--- config.mk ---
export PLATFORM = asap7
export DESIGN_NAME = cpu_boot_loader
export DESIGN_NICKNAME = d
export VERILOG_FILES = /design/src/rtl/cpu_pkg.sv /design/src/rtl/cpu_run_watchdog.sv /design/src/rtl/cpu_boot_loader.sv
export SDC_FILE = /design/constraint.sdc
export NUM_CORES = 1
export LEC_CHECK = 0
export ABC_AREA = 1
export BUFFER_PORTS_ARGS = -buffer_cell BUFx4_ASAP7_75t_R
export CAP_MARGIN = 20
export CORE_UTILIZATION = 50
export CORNER = TC
export DETAILED_ROUTE_END_ITERATION = 10
export PLACE_DENSITY_LB_ADDON = 0.3
export SLEW_MARGIN = 40
export SYNTH_ARGS = -nofsm -noshare
export SYNTH_HDL_FRONTEND = slang
export SYNTH_SLANG_ARGS = --single-unit
--- constraint.sdc ---
# times in ps, capacitances in fF
create_clock -name clk -period 260 [get_ports clk]
set_clock_uncertainty 5 [all_clocks]
set_input_delay 52 -clock clk [delete_from_list [all_inputs] [get_ports clk]]
set_output_delay 52 -clock clk [all_outputs]
set_load 1 [all_outputs]
--- src/rtl/cpu_pkg.sv ---
// Shared definitions for the CPU boot loader: width defaults, loader states and error codes.
package cpu_pkg;

  localparam int DEF_ADDR_W = 5;
  localparam int DEF_DATA_W = 8;

  typedef enum logic [2:0] {
    S_LEN    = 3'd0,
    S_DATA   = 3'd1,
    S_CHECK  = 3'd2,
    S_RUN    = 3'd3,
    S_HALTED = 3'd4,
    S_ERR    = 3'd5
  } state_e;

  typedef enum logic [1:0] {
    ERR_NONE    = 2'd0,
    ERR_LEN     = 2'd1,
    ERR_CHK     = 2'd2,
    ERR_TIMEOUT = 2'd3
  } err_e;

endpackage

--- src/rtl/cpu_run_watchdog.sv ---
// Run-cycle counter for the released CPU. It holds at 0 while clr_i is high and counts while en_i is high.
// It saturates at TIMEOUT-1 and flags expiry combinationally. No backpressure.
module cpu_run_watchdog #(
  parameter int TIMEOUT = 1000
) (
  input  logic        clk,
  input  logic        reset,
  input  logic        clr_i,
  input  logic        en_i,
  output logic [15:0] count_o,
  output logic        expired_o
);

  localparam logic [15:0] LAST = 16'(TIMEOUT - 1);

  logic [15:0] count_q, count_d;

  always_comb begin
    count_d = count_q;
    if (clr_i) begin
      count_d = '0;
    end else if (en_i && (count_q != LAST)) begin
      count_d = count_q + 16'd1;
    end
  end

  always_ff @(posedge clk) begin
    if (reset) begin
      count_q <= '0;
    end else begin
      count_q <= count_d;
    end
  end

  assign count_o   = count_q;
  assign expired_o = en_i && (count_q == LAST);

endmodule

--- src/rtl/cpu_boot_loader.sv ---
// Loads a LEN/bytes/CHK frame into instruction memory, with each write one cycle after its accept. It then runs the CPU and captures its HALT result.
// in_ready is combinational and is low while the CPU runs, after it halts, after an error, and during clear.
module cpu_boot_loader
  import cpu_pkg::*;
#(
  parameter int ADDR_W  = DEF_ADDR_W,
  parameter int DATA_W  = DEF_DATA_W,
  parameter int MAX_LEN = 32,
  parameter int TIMEOUT = 1000
) (
  input  logic              clk,
  input  logic              reset,
  input  logic              in_valid,
  input  logic [DATA_W-1:0] in_data,
  output logic              in_ready,
  input  logic              clear,
  output logic              mem_we,
  output logic [ADDR_W-1:0] mem_addr,
  output logic [DATA_W-1:0] mem_wdata,
  output logic              cpu_reset,
  input  logic              cpu_halt,
  input  logic [DATA_W-1:0] cpu_result,
  output logic [DATA_W-1:0] result_q,
  output logic [15:0]       cycle_count,
  output logic              done,
  output logic              error,
  output logic [1:0]        err_code
);

  localparam int LEN_W = $clog2(MAX_LEN + 1);

  state_e              state_q, state_d;
  err_e                err_q, err_d;
  logic [LEN_W-1:0]    rem_q, rem_d;
  logic [ADDR_W-1:0]   wr_ptr_q, wr_ptr_d;
  logic [DATA_W-1:0]   csum_q, csum_d;
  logic                mem_we_q, mem_we_d;
  logic [ADDR_W-1:0]   mem_addr_q, mem_addr_d;
  logic [DATA_W-1:0]   mem_wdata_q, mem_wdata_d;
  logic                cpu_reset_q, cpu_reset_d;
  logic [DATA_W-1:0]   res_q, res_d;
  logic [15:0]         cyc_q, cyc_d;
  logic                done_q, done_d;
  logic                error_q, error_d;

  logic                accept;
  logic                bad_len;
  logic [15:0]         run_count;
  logic                run_expired;

  assign in_ready = (state_q inside {S_LEN, S_DATA, S_CHECK}) && !clear;
  assign accept   = in_valid && in_ready;
  assign bad_len  = (in_data == '0) || (in_data > DATA_W'(MAX_LEN));

  cpu_run_watchdog #(
    .TIMEOUT (TIMEOUT)
  ) u_watchdog (
    .clk       (clk),
    .reset     (reset),
    .clr_i     (state_q != S_RUN),
    .en_i      (state_q == S_RUN),
    .count_o   (run_count),
    .expired_o (run_expired)
  );

  always_comb begin
    state_d     = state_q;
    err_d       = err_q;
    rem_d       = rem_q;
    wr_ptr_d    = wr_ptr_q;
    csum_d      = csum_q;
    mem_we_d    = 1'b0;
    mem_addr_d  = mem_addr_q;
    mem_wdata_d = mem_wdata_q;
    res_d       = res_q;
    cyc_d       = cyc_q;
    done_d      = done_q;
    error_d     = error_q;

    case (state_q)
      S_LEN: begin
        if (accept) begin
          if (bad_len) begin
            state_d = S_ERR;
            error_d = 1'b1;
            err_d   = ERR_LEN;
          end else begin
            rem_d    = LEN_W'(in_data);
            wr_ptr_d = '0;
            csum_d   = '0;
            state_d  = S_DATA;
          end
        end
      end
      S_DATA: begin
        if (accept) begin
          mem_we_d    = 1'b1;
          mem_addr_d  = wr_ptr_q;
          mem_wdata_d = in_data;
          csum_d      = csum_q ^ in_data;
          wr_ptr_d    = wr_ptr_q + ADDR_W'(1);
          rem_d       = rem_q - LEN_W'(1);
          if (rem_q == LEN_W'(1)) begin
            state_d = S_CHECK;
          end
        end
      end
      S_CHECK: begin
        if (accept) begin
          if (in_data == csum_q) begin
            state_d = S_RUN;
          end else begin
            state_d = S_ERR;
            error_d = 1'b1;
            err_d   = ERR_CHK;
          end
        end
      end
      S_RUN: begin
        // A halt seen on the watchdog's last cycle still counts as a clean run.
        if (cpu_halt) begin
          res_d   = cpu_result;
          cyc_d   = run_count;
          done_d  = 1'b1;
          state_d = S_HALTED;
        end else if (run_expired) begin
          error_d = 1'b1;
          err_d   = ERR_TIMEOUT;
          state_d = S_ERR;
        end
      end
      default: begin
      end
    endcase

    if (clear) begin
      state_d = S_LEN;
      done_d  = 1'b0;
      error_d = 1'b0;
      err_d   = ERR_NONE;
    end

    cpu_reset_d = (state_d != S_RUN);
  end

  always_ff @(posedge clk) begin
    if (reset) begin
      state_q     <= S_LEN;
      err_q       <= ERR_NONE;
      rem_q       <= '0;
      wr_ptr_q    <= '0;
      csum_q      <= '0;
      mem_we_q    <= 1'b0;
      mem_addr_q  <= '0;
      mem_wdata_q <= '0;
      cpu_reset_q <= 1'b1;
      res_q       <= '0;
      cyc_q       <= '0;
      done_q      <= 1'b0;
      error_q     <= 1'b0;
    end else begin
      state_q     <= state_d;
      err_q       <= err_d;
      rem_q       <= rem_d;
      wr_ptr_q    <= wr_ptr_d;
      csum_q      <= csum_d;
      mem_we_q    <= mem_we_d;
      mem_addr_q  <= mem_addr_d;
      mem_wdata_q <= mem_wdata_d;
      cpu_reset_q <= cpu_reset_d;
      res_q       <= res_d;
      cyc_q       <= cyc_d;
      done_q      <= done_d;
      error_q     <= error_d;
    end
  end

  assign mem_we      = mem_we_q;
  assign mem_addr    = mem_addr_q;
  assign mem_wdata   = mem_wdata_q;
  assign cpu_reset   = cpu_reset_q;
  assign result_q    = res_q;
  assign cycle_count = cyc_q;
  assign done        = done_q;
  assign error       = error_q;
  assign err_code    = err_q;

endmodule

; Yosys cells after proc, flatten, opt, wreduce, memory -nomap -nowiden
; Index checks and enable logic that the tools add are counted.
[word_totals]
regBits = 81
[classes]
n_lt_le_gt_ge = 1
eq_ne = 17
n_reduce_logical = 18
n_bitwise = 2
n_addsub = 3
mux = 37
[op_table]
columns = operator, n
row1 = $mux W3, 9
row2 = $mux W8, 3
row3 = $mux W6, 3
row4 = $add A16 B1 Y16 const B, 1
row5 = $eq A16 B10 Y1 const B, 1
row6 = $ne A16 B10 Y1 const B, 1
row7 = $ne A2 B2 Y1 const B, 8
row8 = $pmux W8 S2, 1
row9 = $mux W5, 3
row10 = $mux W2, 6
row11 = $pmux W3 S4, 1
row12 = $pmux W6 S2, 1
row13 = $pmux W5 S2, 1
row14 = $eq A8 B8 Y1, 1
row15 = $gt A8 B6 Y1 const B, 1
row16 = $logic_not A8 Y1, 1
row17 = $xor A8 B8 Y8, 1
row18 = $mux W1, 7
row19 = $reduce_and A7 Y1, 1
row20 = $eq A3 B2 Y1 const B, 2
row21 = $eq A6 B1 Y1 const B, 1
row22 = $ne A3 B2 Y1 const B, 2
row23 = $pmux W2 S3, 1
row24 = $reduce_bool A3 Y1, 2
row25 = other kinds (13), 19

; Longest topological paths before layout
; Gate-level depths: netlist of run 1.
[depth]
word_depth = 8
depth_mapped = 11
ltp_nobuf = 9

; Modules after synthesis
; From an unflattened synthesis of run 1, not the netlist that was laid out.
[hier_totals]
cells_unflattened = 550
hier_area_um2 = 67.724
[by_module_without_submodules]
columns = module, cells_per_inst, area_per_inst_um2, instances
row1 = cpu_boot_loader, 411, 50.899, 1
row2 = cpu_run_watchdog, 139, 16.825, 1

; Worst setup path after synthesis of run 1
; No wires, ideal clock.
[synth_path]
kind = reg-to-reg
start = register state_q[0]
end = register mem_addr_q[0] (netlist: mem_addr[0])
n_path_buf = 1
arrival_time_ps = 267.8
path_slack_ps = -31.0
setup_ps = 18.2
required_time_ps = 236.8
period_less_slack_ps = 291.0
path_stages_with_launch = 8
path_cell_list = DFFHQNx1 > INVx1 > AND3x1 > INVx1 > NOR2x1 > BUFx2 > OA21x2 > OA21x2
[synth_via]
elab_chain_cells = 5
[synth_rtl]
columns = item, line_no
row1 = "start, declared", cpu_boot_loader.sv:32  ; state_e state_q, state_d;
row2 = "start signal, assigned", cpu_boot_loader.sv:162  ; state_q <= state_d;
row3 = $eq A3 B1 Y1 (tied with other cells), "cpu_boot_loader.sv:51, cpu_boot_loader.sv:80"
row4 = $reduce_bool A3 Y1, cpu_boot_loader.sv:51  ; assign in_ready = (state_q inside {S_LEN, S_DATA, S_CHECK}) && !clear;
row5 = $logic_and A1 B1 Y1, cpu_boot_loader.sv:51
row6 = $logic_and A1 B1 Y1, cpu_boot_loader.sv:52  ; assign accept = in_valid && in_ready;
row7 = $reduce_and A2 Y1 (no line) *, --
row8 = "end signal, assigned", cpu_boot_loader.sv:168  ; mem_addr_q <= mem_addr_d;
row9 = "end, declared", cpu_boot_loader.sv:38  ; logic [ADDR_W-1:0] mem_addr_q, mem_addr_d;
; Every way passes the cells marked *; elsewhere a longest branch is shown, timed or not.
; A chain may end at the register's enable or synchronous reset.

; Final worst setup path of run 1
[layout_path]
start = register state_q[0]
end = register mem_addr_q[1] (netlist: mem_addr[1])
; The elaborated chain is that of the path after synthesis.

==> results.cfg, run 1 <==
[setup_path]
crit_fanout = 13
required_ps = 307
critPathLaunchType = flip-flop
r2r_slack_ps = -3
worstSetupEndpointType = flip-flop
worstPathArrival_ps = 310
worstSetupPathType = flip-flop to flip-flop

[synthesis]
syn_avg_cell_area_um2 = 0.1234
yosysTopAreaCell = DFFHQNx1
syn_area_um2 = 62.96
syn-num-nets = 531
synth_area_leaders = DFFHQNx1 (38%), OA21x2 (12%), AOI21x1 (6.7%)
synthCells = 510
yosysTopAreaCellShare = 0.3752
synth_cell_types = 31
ys_ff_latch = 81
seq_area_frac_synth = 0.3752
yosysWarnings = 1

[min_path]
hp-class = input pin to flip-flop

[global_route]
grt_overflow = 0
grt_max_degree = 25
globalRoutem3Util = 0.1613
grt_use_m2 = 0.2059
track_usage = 0.08620
top_usage_layer = M2
grt_util_m4 = 0.02576
grt_pass1_wl_um = 1967
grt_pass1_vias = 4397

[placed_design]
port_buffers = 64
globalplace.congestion = 0.5335
place_inst = 703
dp_hpwl_um = 933.5

[outcome]
violations = setup timing
run_status = finished, violations left

[sta]
worst_pin_slew_ps = 97.39
rsz0062_at_grt = yes
maxSlewHeadroom = 0.6956
post-route-period-util = 1.010
layout_min_cycle_time_ps = 262.5
report.final.slew_viol_count = 0
setup_viol = 14
hold_viol = 0
fmax_ghz = 3.809
worst_slack_ps = -2.538

[clock_tree]
htreeDepth = 3
cts_inserted_buffers = 9
clk_path_buf_depth = 2
root_buffer = BUFx4
cts_tree = done
clock_latency_ps = 64
cts.clk_slew.worst_paths_ps = 25
clock_sinks = 81

[layout]
syn2layout_area_growth_pct = 26.56
antenna_cells = 0
final_cells = 728
layout_common_cells = DFFHQNx1 (80), INVx1 (79), OA21x2 (75)
nNetsFinal = 664
seqCellArea_um2 = 23.63
nFillCells = 668
final_common_cell = DFFHQNx1
drive_gt1_frac = 0.4458
multi_input_area_um2 = 33.94

[route]
vias_per_cell = 6.331
dr.pass1.iters = 3
drt_wl_total_um = 1230
post-route-drc-count = 0
ant_nets = 0
routedWlPerCell_um = 1.690
drtIter0Drc = 61
num_vias = 4609

[pwr]
power_mw = 0.6691
p_int_mw = 0.4955
peakVddDrop_uv = 5816
p_sw_frac = 0.2593
p_per_area_nw_per_um2 = 8397
p_leak_nw = 87.97
power_switching_mw = 0.1735
power_frac_seq = 0.560
power_frac_comb = 0.140
clockPowerShare = 0.299

[floorplan]
coreArea_um2 = 123.7
die-height_um = 13.22
die-area_um2 = 174.8
start_util = 0.5088
row_count = 41
die_w_um = 13.22
pin_count = 65

[run]
cap_violations = 0
[layer usage]
| layer | part of all wire | wire, um |
|---|---|---|
| M2 | 0.42 | 520 |
| M3 | 0.46 | 571 |
| M4 | 0.079 | 97 |
| M5 | 0.033 | 41 |
| M6 | 0 | 0 |
| M7 | 0 | 0 |
[worst paths after layout]
kind | from | end | cells after the start
hold reg to reg | cycle_count[3] | cycle_count[3] | 1
setup / recovery | state_q[0] | mem_addr[1] | 8
setup reg to reg | state_q[0] | mem_addr[1] | 8
hold / removal | cpu_result[0] | result_q[0] | 2
[registers in the layout, indices dropped and copies added, names as in the netlist]
signal              count
csum_q                  8
state_q                 3
mem_we                  1
rem_q                   6
error                   1
cycle_count            16
mem_addr                5
u_watchdog.count_o     16
wr_ptr_q                5
cpu_reset               1
result_q                8
done                    1
err_code                2
mem_wdata               8
[power groups by stage]
stage / combinational, mW / sequential, mW / clock [mW]
after floorplan: 0.0606 / 0.391 / 0
after global placement: 0.0895 / 0.391 / 0
after detailed placement: 0.0902 / 0.391 / 0
after CTS: 0.0912 / 0.375 / 0.203
after global routing: 0.0979 / 0.375 / 0.213
final: 0.0940 / 0.375 / 0.200
[timing repair]
item,in CTS,in global routing
pin swaps,3,14
endpoints found under the setup margin,33,44
hold buffers,0,0
setup buffers,2,8
resized for setup,6,15
cloned,0,2
[metrics by stage]
step                      hold slack, ps  setup slack [ps]  utilization  instance area (um2)  setup TNS, ps
after floorplan                    46.38            -17.83            -                63.28         -372.1
after detailed placement           48.49            -18.17       0.6191                76.60         -391.2
after global routing               5.757            -10.14       0.6439                79.68         -163.2
final                              11.90            -2.538       0.6439                79.68         -22.72
after CTS                          9.306           -0.4252       0.6324                78.25        -0.6593
after global placement             47.98            -12.69       0.6191                76.60         -280.2
[logic make-up after synthesis]
| family | Yosys count | synth area share |
|---|---|---|
| XOR/XNOR | 15 | 0.03821 |
| AO/OA/AOI/OAI | 172 | 0.2902 |
| flip-flops | 81 | 0.3752 |
| AND/OR/NAND/NOR | 129 | 0.1989 |
| buffers and inverters | 113 | 0.09750 |
[synth_stat cells (all sizes together)]
cell type	n
OR2	1
NOR2	44
AOI211	2
XOR2	12
NOR3	3
AO21	37
AOI22	1
OAI21	12
BUF	23
AOI21	36
AND2	13
AND4	3
AND3	11
INV	90
NAND3	11
OA21	75
NAND2	39
OA211	1
OAI22	8
OR3	4
XNOR2	3
DFFHQN	81
[worst max-delay path, stage by stage (launching register included)]
cell	delay, ps
DFFHQNx1	60
BUFx3	26
INVx2	13
AND3x2	33
INVx2	10
NOR2x1	19
BUFx3	34
OA21x2	28
OA21x2	21
[area by class of cell]
class,count,area share
clock buffers,11,0.01391
multi-input cells,317,0.4260
flip-flops and latches,81,0.2966
well taps,82,0.03001
clock inverters,3,0.002745
repair buffers,144,0.1786
inverters,90,0.05215
Note: power is estimated with default switching activity, not from simulation.
==> run 2, diff against run 1 <==
--- a/config.mk
+++ b/config.mk
@@ -6,12 +6,12 @@
 export NUM_CORES = 1
 export LEC_CHECK = 0
 export ABC_AREA = 1
-export BUFFER_PORTS_ARGS = -buffer_cell BUFx4_ASAP7_75t_R
 export CAP_MARGIN = 20
 export CORE_UTILIZATION = 50
 export CORNER = TC
 export DETAILED_ROUTE_END_ITERATION = 10
-export PLACE_DENSITY_LB_ADDON = 0.3
+export DONT_BUFFER_PORTS = 1
+export PLACE_DENSITY = 0.76
 export SLEW_MARGIN = 40
 export SYNTH_ARGS = -nofsm -noshare
 export SYNTH_HDL_FRONTEND = slang
==> run 2 against run 1 <==
Effect of this change: the run now ends clean; utilization is 3.9 points lower; largest cell class unchanged; routed wire length rose by 3.0%; flip-flop and latch count stayed put; cell count decreased by 7.1%; sequential share of layout area is 1.9 points higher; global-route usage increased by 0.20 points.
==> results.cfg, run 2 (same netlist as run 1, synthesis figures left out) <==
[floorplan]
die-area_um2 = 174.8
die_w_um = 13.22
start_util = 0.5088
die-height_um = 13.22
pin_count = 65
row_count = 41
coreArea_um2 = 123.7

[clock_tree]
clk_path_buf_depth = 2
clock_sinks = 81
root_buffer = BUFx4
clock_latency_ps = 64
cts.clk_slew.worst_paths_ps = 24
htreeDepth = 3
cts_inserted_buffers = 9
cts_tree = done

[min_path]
hp-start = cpu_result[4]
hp-class = input pin to flip-flop
holdPathEnd = result_q[4]
min_path_cells = 2

[sta]
layout_min_cycle_time_ps = 258.6
maxSlewHeadroom = 0.5490
setup_viol = 0
hold_viol = 0
fmax_ghz = 3.867
rsz0062_at_grt = yes
final.setup.tns_ps = 0
report.final.slew_viol_count = 0
post-route-period-util = 0.9946
worst_pin_slew_ps = 144.3

[outcome]
run_status = complete, no violations

[setup_path]
rr_endpoint = u_watchdog.count_o[8]
worstSetupPathType = flip-flop to flip-flop
crit_buf_inv = 1
required_ps = 306
r2r_slack_ps = 1
worstSetupEndpointType = flip-flop
r2r_cells = 9
cp-startpoint = u_watchdog.count_o[1]
slowest_stage = DFFHQNx1
cp_slowest_stage_delay_ps = 60
worstPathArrival_ps = 305
cp_top_family = simple AND/OR/NAND/NOR gates
cp_common_cell = NOR2x1
critPathLaunchType = flip-flop
r2r-start = u_watchdog.count_o[1]
crit_fanout = 4
path_cells = NOR2x1, NAND3x1, NOR2x1, AOI21x1, NAND2x1, NOR2x1, BUFx3, OAI21x1, AOI21x1

[global_route]
grt_pass1_wl_um = 1993
grt_pass1_vias = 4167
grt_max_degree = 25
track_usage = 0.08820
grt_overflow = 0

[route]
post-route-drc-count = 0
num_vias = 4503
drtIter0Drc = 59
drt_wl_total_um = 1267
vias_per_cell = 6.661
dr.pass1.iters = 2
ant_nets = 0
routedWlPerCell_um = 1.874

[layout]
nNetsFinal = 611
antenna_cells = 0
final_cells = 676
final_common_cell = DFFHQNx1
drive_gt1_frac = 0.3956
layout_common_cells = DFFHQNx1 (81), INVx1 (80), OA21x2 (75)
syn2layout_area_growth_pct = 18.81

[pwr]
p_per_area_nw_per_um2 = 9713
p_leak_nw = 77.51
peakVddDrop_uv = 6555

[placed_design]
port_buffers = 0
globalplace.congestion = 0.5314
dp_hpwl_um = 893.3
place_inst = 621

[run]
cap_violations = 0
## run 2: layer usage
metal  global-route usage  up-vias  wire [um]
M6                      0        0          0
M5                0.02835        0         34
M1                      -     1799          -
M4                0.03006       35        145
M3                 0.1616      246        577
M7                      0        -          0
M2                 0.2150     2423        510
## run 2: final cells by class
type	count	area, um2
tap	82	2.391
sequential	81	23.62
inverter	90	4.170
timing repair buffer	91	8.384
clock buffer	15	2.027
multi-input combinational	317	34.20
fill	657	48.95
## run 2: power by group
group / total, mW / switching, mW / internal [mW]
registers: 0.375 / 0.00258 / 0.372
logic: 0.0822 / 0.0452 / 0.0369
clock network: 0.269 / 0.123 / 0.147
## run 2: worst register-to-register path, stage by stage, from the launching register on
cell      delay, ps
DFFHQNx1         60
NOR2x1           25
NAND3x1          22
NOR2x1           18
AOI21x1          26
NAND2x1          20
NOR2x1           23
BUFx3            23
OAI21x1          10
AOI21x1          14
## run 2: through the flow
step	power [mW]	cell area, um2	util	setup slack, ps	hold WS (ps)
2_1_floorplan	0.4512	63.28	-	-17.83	46.38
3_3_place_gp	0.4551	68.44	0.5531	-5.512	47.91
3_5_place_dp	0.4558	68.44	0.5531	-6.888	48.50
4_1_cts	0.7217	72.54	0.5862	0.3702	0.03668
5_1_grt	0.7451	74.80	0.6045	-8.527	0.1346
6_report	0.7265	74.80	0.6045	1.393	4.872
## run 2: repair_timing
action | CTS | global route
hold endpoints to repair | 38 | 7
hold buffers | 19 | 7
setup buffers | 5 | 5
pin swaps | 5 | 20
setup endpoints to repair | 22 | 31
gates cloned | 1 | 3
gates resized for setup | 4 | 27
## run 2: worst max-delay path by stage
stage                             to  slack, ps  depth (start not counted)
6_report       u_watchdog.count_o[8]          1                          9
5_1_grt        u_watchdog.count_o[8]         -9                          9
4_1_cts                    csum_q[1]        0.4                          8
3_5_place_dp             mem_addr[0]         -7                          7
3_3_place_gp             mem_addr[0]         -6                          7
2_1_floorplan               rem_q[1]        -18                         11
==> run 3, diff against run 2 <==
--- a/config.mk
+++ b/config.mk
@@ -15,4 +15,6 @@
 export SLEW_MARGIN = 40
 export SYNTH_ARGS = -nofsm -noshare
 export SYNTH_HDL_FRONTEND = slang
+export SYNTH_HIERARCHICAL = 1
+export SYNTH_MINIMUM_KEEP_SIZE = 0
 export SYNTH_SLANG_ARGS = --single-unit
==> run 3 against run 2 <==
Effect of this change: largest power group unchanged; critical path type is now flip-flop to primary output; synthesized cell count grew 7.8%; the run now ends with setup timing unresolved; utilization up 2.6 points; highest routed layer unchanged; worst setup slack got worse by 21 ps; clock power is 26% higher.
==> results.cfg, run 3 <==
[outcome]
run_status = finished, violations left
violations = setup timing

[synthesis]
synth_cell_types = 33
ys_async_sr_fraction = 0
synthCells = 550
synth_area_leaders = DFFHQNx1 (35%), OA21x2 (12%), NOR2x1 (7.8%)
yosysMostFrequentCell = INVx1
ys_ff_latch = 81
syn-num-nets = 571
seq_area_frac_synth = 0.3488
yosysTopAreaCell = DFFHQNx1
synth_common_cells = INVx1 (90), OA21x2 (82), DFFHQNx1 (81)
yosysWarnings = 33
syn_avg_cell_area_um2 = 0.1231
synth_ff_type = DFFHQNx1
yosysTopAreaCellShare = 0.3488
syn_area_um2 = 67.72

[pwr]
p_per_area_nw_per_um2 = 9591
peakVddDrop_uv = 3947
p_leak_nw = 88.38

[min_path]
min_path_cells = 3
hp-class = input pin to flip-flop

[run]
cap_violations = 0

[setup_path]
r2r_cells = 11
worstPathArrival_ps = 223
required_ps = 203
worstSetupPathType = flip-flop to primary output
worstSetupEndpointType = primary output
crit_fanout = 2
critPathLaunchType = flip-flop

[sta]
worst_pin_slew_ps = 117.0
worst_slack_ps = -19.88
setup_viol = 40
layout_min_cycle_time_ps = 279.9
hold_viol = 0
fmax_ghz = 3.573
report.final.slew_viol_count = 0
maxSlewHeadroom = 0.6343
post-route-period-util = 1.076
rsz0062_at_grt = yes

[clock_tree]
root_buffer = BUFx4
htreeDepth = 3
clock_sinks = 81
clock_latency_ps = 67
cts_inserted_buffers = 9
cts.clk_slew.worst_paths_ps = 28
cts_tree = done
clk_path_buf_depth = 2

[layout]
syn2layout_area_growth_pct = 22.58
drive_gt1_frac = 0.4668
antenna_cells = 0
final_cells = 746
layout_common_cells = INVx1 (85), OA21x2 (82), DFFHQNx1 (81)
nNetsFinal = 678
stdcell_area_um2 = 83.02
final_common_cell = INVx1

[route]
ant_nets = 0
post-route-drc-count = 0
drtIter0Drc = 66
drt_wl_total_um = 1347
num_vias = 4893
routedWlPerCell_um = 1.806
vias_per_cell = 6.559
dr.pass1.iters = 4

[placed_design]
pre_cts_slack_ps = -18.95
place_inst = 671
dp_hpwl_um = 949.9
globalplace.congestion = 0.5665
port_buffers = 0
place_area_um2 = 74.04

[floorplan]
die-area_um2 = 186.0
die_w_um = 13.64
coreArea_um2 = 131.7
row_count = 42
die-height_um = 13.64
pin_count = 65
start_util = 0.5144

[global_route]
grt_pass1_vias = 4493
track_usage = 0.09115
grt_max_degree = 42
grt_overflow = 0
grt_pass1_wl_um = 2125
## run 3: cell types whose count changed after synthesis, sizes merged, moves of 6 or more
cell	previous run	this run
OAI22	8	0
OA21	75	82
AO22	0	8
AO21	37	18
NAND2	39	49
NOR2	44	65
NAND3	11	5
INV	90	97
OAI21	12	19
## run 3: routing by layer
| layer | vias to the layer above | GRT usage | wire length, um |
|---|---|---|---|
| M1 | 1955 | - | - |
| M2 | 2631 | 0.2076 | 518 |
| M3 | 272 | 0.1742 | 629 |
| M4 | 35 | 0.03739 | 161 |
| M5 | 0 | 0.02697 | 38 |
| M6 | 0 | 0 | 0 |
| M7 | - | 0 | 0 |
## run 3: repair_timing
| item | in CTS | in global routing |
|---|---|---|
| hold endpoints to repair | 37 | 9 |
| pin swaps | 14 | 22 |
| endpoints found under the setup margin | 44 | 72 |
| cloned | 3 | 1 |
| resized for setup | 22 | 18 |
| setup buffers | 8 | 11 |
| hold buffers | 27 | 9 |
## run 3: path summary, 6_finish.rpt
| check | end | from | slack [ps] |
|---|---|---|---|
| worst min register to register | error | error | 48 |
| worst max register to register | error | u_watchdog/count_o[6] | -18 |
| worst max-delay path | in_ready | state_q[1] | -20 |
| worst min-delay path | rem_q[4] | in_data[4] | 4 |
## run 3: where the power goes
part	switching [mW]	leakage [nW]	internal [mW]
registers	0.00289	17.7	0.371
clock network	0.139	3.85	0.201
logic	0.0405	66.8	0.0408
## run 3: layout make-up
class / count / area (um2)
Fill cell: 626 / 48.64
Sequential cell: 81 / 23.62
Inverter: 97 / 4.491
Timing Repair Buffer: 121 / 11.12
Clock buffer: 14 / 2.508
Tap cell: 84 / 2.449
Clock inverter: 2 / 0.2041
Multi-Input combinational cell: 347 / 38.62
## run 3: critical path, stage by stage (launching register included)
cell and delay [ps]:
DFFHQNx1 58, BUFx3 24, OAI21x1 21, NOR2x2 16
BUFx3 21, BUFx6f 16
## run 3: stage by stage
| stage | total power, mW | TNS [ps] | utilization | hold slack [ps] |
|---|---|---|---|---|
| 2_1_floorplan | 0.4481 | -109.5 | - | 46.38 |
| 3_3_place_gp | 0.4530 | -78.26 | 0.5623 | 46.89 |
| 3_5_place_dp | 0.4540 | -171.8 | 0.5623 | 47.28 |
| 4_1_cts | 0.7930 | -166.0 | 0.6107 | 0.1145 |
| 5_1_grt | 0.8131 | -626.7 | 0.6306 | 1.040 |
| 6_report | 0.7962 | -260.0 | 0.6306 | 4.109 |
## run 3: cell families after synthesis
| kind of cell | share of synthesized area |
|---|---|
| AND/OR/NAND/NOR | 0.2248 |
| AO/OA/AOI/OAI | 0.2685 |
| flip-flops | 0.3488 |
| XOR/XNOR | 0.05684 |
| buffers and inverters | 0.1012 |
